File: config.mk
export PLATFORM = ihp-sg13g2
export DESIGN_NAME = haze_src_arbiter
export DESIGN_NICKNAME = d
export VERILOG_FILES = /design/src/rtl/haze_src_arbiter.sv
export SDC_FILE = /design/constraint.sdc
export NUM_CORES = 1
export LEC_CHECK = 0
export ABC_CLOCK_PERIOD_IN_PS = 5500
export BUFFER_PORTS_ARGS = -buffer_cell sg13g2_buf_4
export CAP_MARGIN = 10
export CORE_AREA = 25 25 155 255
export CTS_CLUSTER_DIAMETER = 60
export DETAILED_ROUTE_END_ITERATION = 12
export DIE_AREA = 0 0 180 280
export GPL_ROUTABILITY_DRIVEN = 0
export HOLD_SLACK_MARGIN = 0.03
export PLACE_DENSITY = 0.59
export SYNTH_ARGS = -nofsm -noshare
export SYNTH_HDL_FRONTEND = slang
export SYNTH_SLANG_ARGS = --single-unit
File: constraint.sdc
create_clock -name clk_i -period 5.5 [get_ports clk_i]
set_clock_uncertainty 0.1 [all_clocks]
set_input_delay 1.1 -clock clk_i [delete_from_list [all_inputs] [get_ports clk_i]]
set_output_delay 1.1 -clock clk_i [all_outputs]
set_load 0.02 [all_outputs]
File: src/rtl/haze_src_arbiter.sv
// Round-robin source arbiter feeding one shared haze filter pipeline from CH_NUM laser channels.
// One holding register per channel, newest-wins overwrite accounting and a minimum spacing between grants.
module haze_src_arbiter #(
  parameter int DATA_WIDTH = 16,
  parameter int CH_NUM     = 4,
  parameter int CH_ID_W    = 2,
  parameter int MIN_GAP    = 4
) (
  input  logic                         clk_i,
  input  logic                         rst_i,
  input  logic                         enable_i,
  input  logic [CH_NUM-1:0]            ch_en_i,
  input  logic [CH_NUM-1:0]            src_vld_i,
  input  logic [CH_NUM*DATA_WIDTH-1:0] src_data_i,
  input  logic                         clear_i,
  output logic                         arb_vld_o,
  output logic [DATA_WIDTH-1:0]        arb_data_o,
  output logic [CH_ID_W-1:0]           arb_ch_o,
  output logic                         busy_o,
  output logic [CH_NUM-1:0]            ovf_o,
  output logic [15:0]                  drop_cnt_o
);

  localparam int GAP_W = 4;
  localparam int CNT_W = 4;

  logic [DATA_WIDTH-1:0] r_hold_data [CH_NUM];
  logic [CH_NUM-1:0]     r_hold_full;
  logic [CH_ID_W-1:0]    r_rr_ptr;
  logic [GAP_W-1:0]      r_gap_cnt;
  logic                  r_arb_vld;
  logic [DATA_WIDTH-1:0] r_arb_data;
  logic [CH_ID_W-1:0]    r_arb_ch;
  logic                  r_busy;
  logic [CH_NUM-1:0]     r_ovf;
  logic [15:0]           r_drop_cnt;

  logic [CH_NUM-1:0]     w_cap;
  logic [CH_NUM-1:0]     w_req;
  logic [CH_NUM-1:0]     w_grant_oh;
  logic [CH_NUM-1:0]     w_ovw;
  logic [CH_NUM-1:0]     w_full_nxt;
  logic                  w_grant_any;
  logic [CH_ID_W-1:0]    w_grant_idx;
  logic [CH_ID_W-1:0]    w_next_ptr;
  logic [CH_ID_W:0]      w_idx;
  logic [CNT_W-1:0]      w_drop_inc;
  logic [16:0]           w_drop_sum;

  assign w_cap = src_vld_i & ch_en_i & {CH_NUM{enable_i}};
  assign w_req = r_hold_full & ch_en_i;

  // Walk the search order backwards so the last hit is the first channel at or after r_rr_ptr.
  always_comb begin
    w_grant_any = 1'b0;
    w_grant_idx = '0;
    w_idx       = '0;
    if (enable_i && (r_gap_cnt == '0)) begin
      for (int k = CH_NUM - 1; k >= 0; k--) begin
        w_idx = {1'b0, r_rr_ptr} + (CH_ID_W + 1)'(k);
        if (w_idx >= (CH_ID_W + 1)'(CH_NUM)) begin
          w_idx = w_idx - (CH_ID_W + 1)'(CH_NUM);
        end
        if (w_req[w_idx[CH_ID_W-1:0]]) begin
          w_grant_any = 1'b1;
          w_grant_idx = w_idx[CH_ID_W-1:0];
        end
      end
    end
  end

  always_comb begin
    w_next_ptr = '0;
    if (w_grant_idx != CH_ID_W'(CH_NUM - 1)) begin
      w_next_ptr = w_grant_idx + 1'b1;
    end
  end

  always_comb begin
    w_grant_oh = '0;
    for (int c = 0; c < CH_NUM; c++) begin
      w_grant_oh[c] = w_grant_any && (w_grant_idx == CH_ID_W'(c));
    end
  end

  // A capture only counts as a drop when the old sample is not leaving in the same cycle.
  assign w_ovw = w_cap & r_hold_full & ~w_grant_oh;

  always_comb begin
    w_drop_inc = '0;
    for (int c = 0; c < CH_NUM; c++) begin
      w_drop_inc = w_drop_inc + CNT_W'(w_ovw[c]);
    end
  end

  assign w_drop_sum = {1'b0, r_drop_cnt} + 17'(w_drop_inc);

  always_comb begin
    w_full_nxt = r_hold_full;
    for (int c = 0; c < CH_NUM; c++) begin
      if (!enable_i || !ch_en_i[c]) begin
        w_full_nxt[c] = 1'b0;
      end else if (w_cap[c]) begin
        w_full_nxt[c] = 1'b1;
      end else if (w_grant_oh[c]) begin
        w_full_nxt[c] = 1'b0;
      end
    end
  end

  always_ff @(posedge clk_i or posedge rst_i) begin
    if (rst_i) begin
      r_hold_full <= '0;
      r_busy      <= 1'b0;
      for (int c = 0; c < CH_NUM; c++) begin
        r_hold_data[c] <= '0;
      end
    end else begin
      r_hold_full <= w_full_nxt;
      r_busy      <= |w_full_nxt;
      for (int c = 0; c < CH_NUM; c++) begin
        if (w_cap[c]) begin
          r_hold_data[c] <= src_data_i[c*DATA_WIDTH +: DATA_WIDTH];
        end
      end
    end
  end

  always_ff @(posedge clk_i or posedge rst_i) begin
    if (rst_i) begin
      r_rr_ptr   <= '0;
      r_gap_cnt  <= '0;
      r_arb_vld  <= 1'b0;
      r_arb_data <= '0;
      r_arb_ch   <= '0;
    end else begin
      r_arb_vld <= w_grant_any;
      if (w_grant_any) begin
        r_arb_data <= r_hold_data[w_grant_idx];
        r_arb_ch   <= w_grant_idx;
      end
      if (!enable_i) begin
        r_rr_ptr  <= '0;
        r_gap_cnt <= '0;
      end else if (w_grant_any) begin
        r_rr_ptr  <= w_next_ptr;
        r_gap_cnt <= GAP_W'(MIN_GAP - 1);
      end else if (r_gap_cnt != '0) begin
        r_gap_cnt <= r_gap_cnt - 1'b1;
      end
    end
  end

  // Clear wins over any overwrite recorded in the same cycle.
  always_ff @(posedge clk_i or posedge rst_i) begin
    if (rst_i) begin
      r_ovf      <= '0;
      r_drop_cnt <= '0;
    end else if (clear_i) begin
      r_ovf      <= '0;
      r_drop_cnt <= '0;
    end else begin
      r_ovf <= r_ovf | w_ovw;
      if (w_drop_sum[16]) begin
        r_drop_cnt <= 16'hFFFF;
      end else begin
        r_drop_cnt <= w_drop_sum[15:0];
      end
    end
  end

  assign arb_vld_o  = r_arb_vld;
  assign arb_data_o = r_arb_data;
  assign arb_ch_o   = r_arb_ch;
  assign busy_o     = r_busy;
  assign ovf_o      = r_ovf;
  assign drop_cnt_o = r_drop_cnt;

endmodule
==> results of run 1 <==
## worst max-delay path: stages
cell,delay [ns]
buf_4,0.07
and2_1,0.15
nand3_1,0.18
nand4_1,0.15
buf_1,0.16
a221oi_1,0.20
nor2_2,0.15
o21ai_1,0.13
a221oi_1,0.43
nand4_1,0.39
buf_1,0.21
o21ai_1,0.07
## report_power, final
part	total, mW	switching, mW	internal (mW)
Combinational	0.335	0.153	0.181
Clock	1.20	0.336	0.868
Sequential	1.38	0.0567	1.32
Total	2.92	0.546	2.37
## cell type report
class / instances / share of cell area (%)
Sequential cell: 114 / 41.6
Multi-Input combinational cell: 353 / 30.4
Timing Repair Buffer: 168 / 15.3
Clock buffer: 49 / 11.2
Inverter: 24 / 0.986
Clock inverter: 14 / 0.567
## layout by cell type, fill, tap and decap left out
cell type / synthesis / layout
buf_1: 28 / 53
nand3_1: 32 / 32
mux2_1: 74 / 74
nand2_1: 42 / 42
nand4_1: 9 / 9
nor4_1: 6 / 6
and4_1: 3 / 3
nor2_2: 2 / 2
buf_4: 5 / 115
a221oi_1: 17 / 17
xnor2_1: 14 / 14
or4_1: 1 / 1
nand2_2: 2 / 2
inv_2: 1 / 1
a22oi_1: 14 / 14
a21o_1: 12 / 12
nor2b_1: 6 / 6
nor3_1: 6 / 6
a21oi_2: 1 / 1
and3_1: 3 / 3
or2_1: 2 / 2
buf_16: 0 / 16
a21oi_1: 25 / 25
and2_1: 10 / 10
o21ai_1: 38 / 38
nor2_1: 27 / 27
nor3_2: 2 / 2
dfrbpq_1: 114 / 114
inv_1: 23 / 37
buf_8: 2 / 33
nand3b_1: 1 / 1
xor2_1: 1 / 1
nand2b_1: 3 / 3
## per-layer routing
metal	vias to the layer above	track usage (%)	routed length (um)
Metal5	-	0	0
Metal2	2150	15.7	11900
Metal3	108	9.59	10300
Metal1	2359	-	-
Metal4	0	0.447	735
## cells by family after synthesis
| logic type | count (synthesis) | share of synthesized area (%) |
|---|---|---|
| AND/OR/NAND/NOR | 157 | 13.6 |
| flip-flops | 114 | 54.8 |
| AO/OA/AOI/OAI | 107 | 11.2 |
| multiplexers | 74 | 13.2 |
| buffers and inverters | 66 | 5.09 |
| XOR/XNOR | 15 | 2.14 |
## synthesized netlist by cell type (all sizes together) (6+ instances only)
cell type    n  area (sq um)
dfrbpq     114          5580
mux2        74          1340
nand2       44           327
buf         42           386
o21ai       38           345
nand3       32           290
nor2        29           218
a21oi       26           241
inv         24           132
a221oi      17           247
a22oi       14           152
xnor2       14           203
a21o        12           152
and2        10          90.7
nand4        9          98.0
nor3         8          87.1
nor2b        6          54.4
nor4         6          65.3
## worst max-delay path by stage
stage,end,cells after the start
2_1_floorplan,arb_ch_o[0],1
3_3_place_gp,drop_cnt_o[4],12
3_5_place_dp,drop_cnt_o[5],12
4_1_cts,drop_cnt_o[9],12
5_1_grt,drop_cnt_o[10],12
6_report,drop_cnt_o[9],12
## registers in the layout (all words and copies together) (netlist names)
signal	flops
arb_ch_o	2
arb_data_o	16
arb_vld_o	1
busy_o	1
drop_cnt_o	16
ovf_o	4
r_gap_cnt	4
r_hold_data	64
r_hold_full	4
r_rr_ptr	2
## metrics by stage
| step | cell area [sq um] | instances | power [mW] | util, % |
|---|---|---|---|---|
| 2_1_floorplan | 10200 | 533 | 1.57 | - |
| 5_1_grt | 13400 | 722 | 3.03 | 45.9 |
| 6_report | 13400 | 722 | 2.92 | 45.9 |
| 4_1_cts | 13400 | 722 | 2.94 | 45.9 |
| 3_3_place_gp | 11900 | 659 | 1.72 | 40.5 |
| 3_5_place_dp | 11900 | 659 | 1.73 | 40.5 |
==> metrics.csv, run 1 <==
stage;metric;value;unit
status;outcome;complete, but fails checks;
status;violations;max-fanout violations;
timing;fin_crit_sh;59.3;%
worst_setup_path;r2r_end;drop_cnt_o[9];
finish;syn_to_final_growth;31.9;%
worst_hold_path;min_path_type;reg2reg;
finish;diodes;0;
worst_setup_path;critPathMaxFanout;7;
logic_synthesis;syn_nets;609;
die;nWellTaps;0;
die;start_util;34.8;%
timing;drv_fanout;1;
clock_network;clkTransAtPathRegs;0.02;ns
clock_network;cts_max_level;5;
power_and_ir_drop;leakage;1100;nW
grt;antenna_found_initial;0;
timing;min_period;3.26;ns
clock_network;postCtsSetupBuffers;0;
logic_synthesis;syn_area;10200;sq um
clock_network;cts_buffer_depth;3;
clock_network;root_buffer;buf_8;
finish;nets;786;
timing;rsz0062_at_grt;false;
worst_setup_path;cp-start-kind;primary input;
routing;routed_wl;22900;um
die;die_width;180;um
logic_synthesis;synth.distinct_cells;33;
logic_synthesis;avgSynthCellArea;19.1;sq um
routing;vias;4617;
clock_network;cts_num_sinks;114;
grt;first_global_vias;4895;
finish;multiInputGateArea;4080;sq um
power_and_ir_drop;powerDensity;217;nW/um^2
placed_design;numPortBuffers;115;
routing;wire_per_inst;31.8;um
placed_design;dp_hpwl;18400;um
timing;slew_headroom;80.5;%
worst_setup_path;worstRegToRegCells;11;
power_and_ir_drop;ir_drop;2.97;mV
grt;grt_pass1_wl;34900;um
die;die_h;280;um
timing;fmax;307;MHz
routing;drc;0;
worst_hold_path;min_from;r_gap_cnt[3];
timing;tns;0;ns
routing;dr.pass1.iters;4;
logic_synthesis;syn_inst;533;
clock_network;clk_latency;0.36;ns
routing;postRouteAntennaNets;0;
clock_network;post_cts_resized;0;
die;core-area;29300;sq um
finish;drive_above_1_share;23.8;%
logic_synthesis;dominantRegCellSynth;dfrbpq_1;
clock_network;cts_inserted_buffers;49;
logic_synthesis;synth_seq_cells;114;
die;ioPinCount;116;
clock_network;hold_buffers;0;
worst_setup_path;crit_path_start;ch_en_i[2];
worst_setup_path;end_kind;flip-flop;
finish;final.fill_count;1704;
logic_synthesis;yosys_warnings;1;
timing;setup-violations-final;0;
timing;report.final.slew_viol_count;0;
timing;layout_setup_ws;2.24;ns
finish;ff_latch_area;5580;sq um
routing;first_iter_violations;285;
worst_setup_path;crit_type;in2reg;
run;maxCapViolCount;0;
worst_hold_path;hold_depth;2;
worst_hold_path;holdPathEnd;r_gap_cnt[3];
placed_design;dp_slack;1.93;ns
die;die_area;50400;sq um
grt;grt_max_degree;17;
worst_setup_path;r2r-start;r_rr_ptr[1];
die;row_count;60;
logic_synthesis;yosysSeqAreaShare;54.8;%
clock_network;cts_tree;built;
worst_setup_path;r2r_setup_slack;2.76;ns
timing;tightestPinTransition;0.488;ns
timing;fin_hold_ws;0.180;ns
routing;routed_via_density;6.39;
grt;grt_usage;6.23;%
worst_setup_path;worstPathRequired;5.62;ns
worst_setup_path;cp.arrival;3.39;ns
timing;finalHoldViolCount;0;
grt;overflow;0;
Power figures use the tool's default switching activity.
==> inputs of run 2 (changes only) <==
Settings changed: ABC_CLOCK_PERIOD_IN_PS 5500 to 2990, PLACE_DENSITY 0.59 to 0.61.
Clock period 5.5 ns to 2.99 ns, I/O delays scaled along.
==> metrics.csv, run 2 (synthesized netlist as in run 1, its figures left out) <==
stage;metric;value;unit
status;outcome;complete, but fails checks;
status;violations;max-fanout violations;
clock_network;root_buffer;buf_8;
placed_design;place_inst;662;
die;ioPinCount;116;
clock_network;clk_latency;0.36;ns
clock_network;hold_buffers;0;
timing;layout_setup_ws;0.426;ns
power_and_ir_drop;combPwrFrac;11.5;%
routing;postRouteAntennaNets;0;
clock_network;clkTransAtPathRegs;0.02;ns
timing;tns;0;ns
power_and_ir_drop;p_sw_share;18.9;%
clock_network;cts_max_level;5;
clock_network;cts_num_sinks;114;
finish;diodes;0;
finish;final_common_cell;buf_4;
placed_design;numPortBuffers;115;
grt;grtUsagemetal3;9.45;%
timing;slew_headroom;77.8;%
grt;grt_max_degree;17;
power_and_ir_drop;leakage;1090;nW
finish;final_cells;725;
finish;nets;789;
worst_setup_path;crit_path_start;ch_en_i[2];
worst_setup_path;critPathMaxFanout;7;
finish;final_cell_mix;116 x buf_4, 114 x dfrbpq_1, 74 x mux2_1;
timing;fin_hold_ws;0.178;ns
routing;drc;0;
die;die_width;180;um
power_and_ir_drop;power.share.clock;41.3;%
finish;ff_latch_area;5580;sq um
finish;drive_above_1_share;24.3;%
clock_network;cts_buffer_depth;3;
routing;routed_wl;23500;um
clock_network;cts_inserted_buffers;49;
timing;drv_fanout;1;
die;core-area;29300;sq um
timing;fmax;390;MHz
finish;final.fill_count;1723;
grt;use_metal4;0;%
die;row_count;60;
grt;grt_most_used_layer;Metal2;
worst_setup_path;worstPathRequired;3.13;ns
finish;utilization;46.0;%
routing;wire_per_inst;32.4;um
worst_setup_path;worstRegToRegCells;9;
power_and_ir_drop;powerDensity;399;nW/um^2
grt;overflow;0;
finish;multiInputGateArea;4080;sq um
finish;syn_to_final_growth;32.2;%
routing;dr.pass1.iters;4;
die;die_area;50400;sq um
placed_design;dp_hpwl;19000;um
timing;rsz0062_at_grt;false;
worst_setup_path;cp.arrival;2.70;ns
worst_setup_path;crit_type;in2reg;
placed_design;dp_slack;0.103;ns
power_and_ir_drop;p_sw;1.01;mW
die;start_util;34.8;%
timing;fin_crit_sh;85.7;%
grt;grt_pass1_wl;36000;um
power_and_ir_drop;ir_drop;5.51;mV
power_and_ir_drop;pwr-share-seq;47.2;%
power_and_ir_drop;p_int;4.36;mW
clock_network;postCtsSetupBuffers;0;
grt;metal2_usage;17.4;%
clock_network;post_cts_resized;0;
worst_setup_path;r2r_end;drop_cnt_o[4];
finish;regMostFlops;r_hold_data;
clock_network;cts_tree;built;
routing;vias;4694;
worst_setup_path;r2r-start;r_gap_cnt[1];
worst_setup_path;crit_path_end;drop_cnt_o[4];
grt;grt_usage;6.47;%
worst_hold_path;min_path_type;reg2reg;
timing;report.final.slew_viol_count;0;
worst_setup_path;cp-start-kind;primary input;
die;nWellTaps;0;
worst_setup_path;r2r_setup_slack;0.50;ns
grt;first_global_vias;4853;
routing;routed_via_density;6.47;
grt;antenna_found_initial;0;
timing;min_period;2.56;ns
finish;largest_reg_flops;64;
run;maxCapViolCount;0;
routing;first_iter_violations;296;
worst_setup_path;end_kind;flip-flop;
timing;tightestPinTransition;0.556;ns
die;die_h;280;um
timing;finalHoldViolCount;0;
timing;setup-violations-final;0;
==> run 2: changes by cell type in the layout (fill, tap and decap cells not counted), sizes merged <==
cell | previous run | this run
buf | 217 | 220
==> run 2: power by group through the flow <==
| stage | logic [mW] | clock network, mW | registers (mW) |
|---|---|---|---|
| floorplan | 0.289 | 0 | 2.60 |
| global placement | 0.621 | 0 | 2.55 |
| detailed placement | 0.629 | 0 | 2.56 |
| CTS | 0.633 | 2.24 | 2.54 |
| global route | 0.681 | 2.33 | 2.57 |
| finish | 0.621 | 2.22 | 2.54 |
==> run 2: worst min-delay path by stage <==
stage / start / endpoint / slack (ns) / cells past startpoint
3_3_place_gp: r_gap_cnt[3] / r_gap_cnt[3] / 0.17 / 2
6_report: r_gap_cnt[3] / r_gap_cnt[3] / 0.18 / 2
5_1_grt: r_gap_cnt[3] / r_gap_cnt[3] / 0.20 / 2
2_1_floorplan: r_gap_cnt[3] / r_gap_cnt[3] / 0.16 / 2
3_5_place_dp: r_gap_cnt[3] / r_gap_cnt[3] / 0.17 / 2
4_1_cts: r_gap_cnt[3] / r_gap_cnt[3] / 0.18 / 2
==> run 2: per-stage QoR <==
stage	power [mW]	area, sq um
floorplan	2.88	10200
CTS	5.41	13500
global route	5.57	13500
detailed placement	3.19	11900
finish	5.38	13500
global placement	3.17	11900
==> run 2: per-layer routing <==
metal   vias to the layer above  wire length (um)
Metal5                        -                 0
Metal4                        0               675
Metal3                      124              9960
Metal2                     2207             12900
Metal1                     2363                 -
==> run 2: final cells by class <==
cell class                 count  share of cell area (%)
multi-input combinational    353                    30.3
clock inverter                14                   0.566
inverter                      24                   0.983
timing repair buffer         171                    15.5
sequential                   114                    41.5
clock buffer                  49                    11.2
==> run 2: worst max-delay path, cell delays in order <==
cell	delay [ns]
buf_4	0.06
and2_1	0.13
a22oi_1	0.19
nand4_1	0.37
a221oi_1	0.44
nor2_2	0.14
a221oi_1	0.36
nor3_2	0.20
xnor2_1	0.13
o21ai_1	0.08
==> inputs of run 3 (changes only) <==
Settings changed: BUFFER_PORTS_ARGS -buffer_cell sg13g2_buf_4 to unset, DONT_BUFFER_PORTS set to 1, PLACE_DENSITY 0.61 to 0.56.
==> metrics.csv, run 3 (synthesized netlist as in run 1, its figures left out) <==
stage;metric;value;unit
status;outcome;complete, but fails checks;
status;violations;max-fanout violations;
run;maxCapViolCount;0;
worst_hold_path;min_path_type;reg2reg;
die;die_area;50400;sq um
timing;min_period;2.49;ns
clock_network;cts_buffer_depth;3;
timing;drv_fanout;1;
grt;overflow;0;
worst_hold_path;hold_depth;2;
finish;nets;668;
clock_network;cts_tree;built;
timing;setup-violations-final;0;
die;die_h;280;um
routing;routed_wl;22900;um
power_and_ir_drop;leakage;1180;nW
timing;tightestPinTransition;0.543;ns
finish;final_cells;604;
worst_setup_path;crit_path_start;r_rr_ptr[1];
timing;fmax;402;MHz
power_and_ir_drop;powerDensity;442;nW/um^2
routing;drc;0;
clock_network;post_cts_resized;0;
clock_network;postCtsSetupBuffers;0;
timing;slew_headroom;78.3;%
placed_design;place_inst;541;
die;row_count;60;
placed_design;dp_hpwl;18300;um
worst_setup_path;cp_common_cell;nand4_1;
timing;report.final.slew_viol_count;0;
worst_setup_path;critPathMaxFanout;8;
finish;drive_above_1_share;9.60;%
worst_hold_path;holdPathEnd;r_gap_cnt[3];
finish;diodes;0;
grt;grt_usage;6.19;%
grt;antenna_found_initial;0;
grt;grt_pass1_wl;34100;um
worst_setup_path;crit_slowest_cell;a221oi_1;
finish;syn_to_final_growth;15.3;%
die;nWellTaps;0;
worst_setup_path;critical-path-top-delay-family;simple AND/OR/NAND/NOR gates;
timing;fin_crit_sh;83.2;%
worst_setup_path;crit_type;reg2reg;
finish;final_cell_mix;114 x dfrbpq_1, 74 x mux2_1, 49 x buf_1;
timing;rsz0062_at_grt;false;
routing;postRouteAntennaNets;0;
die;core-area;29300;sq um
die;die_width;180;um
worst_setup_path;worstRegToRegCells;10;
die;ioPinCount;116;
clock_network;clk_latency;0.36;ns
grt;grt_max_degree;25;
worst_setup_path;cp.arrival;2.62;ns
finish;regMostFlops;r_hold_data;
routing;first_iter_violations;203;
timing;tns;0;ns
routing;routed_via_density;6.87;
worst_setup_path;end_kind;flip-flop;
worst_setup_path;cp_slowest_stage_delay;0.47;ns
clock_network;clkTransAtPathRegs;0.02;ns
die;start_util;34.8;%
worst_setup_path;path_buf_inv;1;
routing;wire_per_inst;37.9;um
worst_hold_path;min_from;r_gap_cnt[3];
worst_setup_path;path_cells;nand2b_1 > nand4_1 > nand4_1 > nand2_2 > a21oi_1 > o21ai_1 > a221oi_1 > nand4_1 > buf_1 > o21ai_1;
worst_setup_path;cp-start-kind;flip-flop;
worst_setup_path;r2r-start;r_rr_ptr[1];
clock_network;cts_inserted_buffers;49;
placed_design;numPortBuffers;0;
clock_network;root_buffer;buf_8;
clock_network;cts_num_sinks;114;
power_and_ir_drop;ir_drop;5.45;mV
timing;finalHoldViolCount;0;
finish;largest_reg_flops;64;
finish;final_common_cell;dfrbpq_1;
clock_network;cts_max_level;5;
power_and_ir_drop;power;5.19;mW
worst_setup_path;worstPathRequired;3.12;ns
finish;utilization;40.1;%
routing;dr.pass1.iters;4;
worst_setup_path;r2r_end;drop_cnt_o[10];
routing;vias;4151;
worst_setup_path;r2r_setup_slack;0.50;ns
grt;first_global_vias;4316;
clock_network;hold_buffers;0;
## run 3: cell types whose count changed in the layout (fill, tap and decap cells not counted), sizes merged
| cell | change |
|---|---|
| buf | -121 |
## run 3: final cells by class
| cell class | count | area, sq um |
|---|---|---|
| fillers | 1768 | 17500 |
| flip-flops and latches | 114 | 5580 |
| multi-input cells | 353 | 4080 |
| clock buffers | 49 | 1500 |
| repair buffers | 50 | 365 |
| inverters | 24 | 132 |
| clock inverters | 14 | 76.2 |
## run 3: report_power, final
part | total (mW) | internal, mW | switching [mW]
Combinational | 0.343 | 0.180 | 0.163
Clock | 2.22 | 1.60 | 0.627
Sequential | 2.62 | 2.43 | 0.185
Total | 5.19 | 4.21 | 0.975
## run 3: worst max-delay path by stage
| stage | end | slack (ns) | depth (start not counted) |
|---|---|---|---|
| 6_report | drop_cnt_o[10] | 0.50 | 10 |
| 3_5_place_dp | drop_cnt_o[7] | 0.19 | 10 |
| 3_3_place_gp | drop_cnt_o[5] | 0.33 | 10 |
| 4_1_cts | drop_cnt_o[7] | 0.54 | 10 |
| 5_1_grt | drop_cnt_o[10] | 0.30 | 10 |
| 2_1_floorplan | arb_ch_o[0] | 0.13 | 1 |
## run 3: stage by stage
stage	hold slack, ns	setup slack [ns]	cell area, sq um
after floorplan	0.157	0.129	10200
final	0.182	0.502	11700
after global routing	0.177	0.298	11700
after detailed placement	0.176	0.187	10200
after CTS	0.182	0.543	11700
after global placement	0.170	0.334	10200
## run 3: worst register-to-register path, stage by stage, from the launching register on
cell and delay [ns]:
dfrbpq_1 0.25, nand2b_1 0.11, nand4_1 0.21, nand4_1 0.20, nand2_2 0.10, a21oi_1 0.17, o21ai_1 0.14, a221oi_1 0.47
nand4_1 0.33, buf_1 0.21, o21ai_1 0.07
## run 3: routing by layer
layer,vias to the layer above,part of all wire (%),wire [um],track usage (%)
Metal5,-,0,0,0
Metal4,0,2.5,579,0.134
Metal3,74,44,10100,9.53
Metal2,1964,53,12200,15.9
Metal1,2113,-,-,-
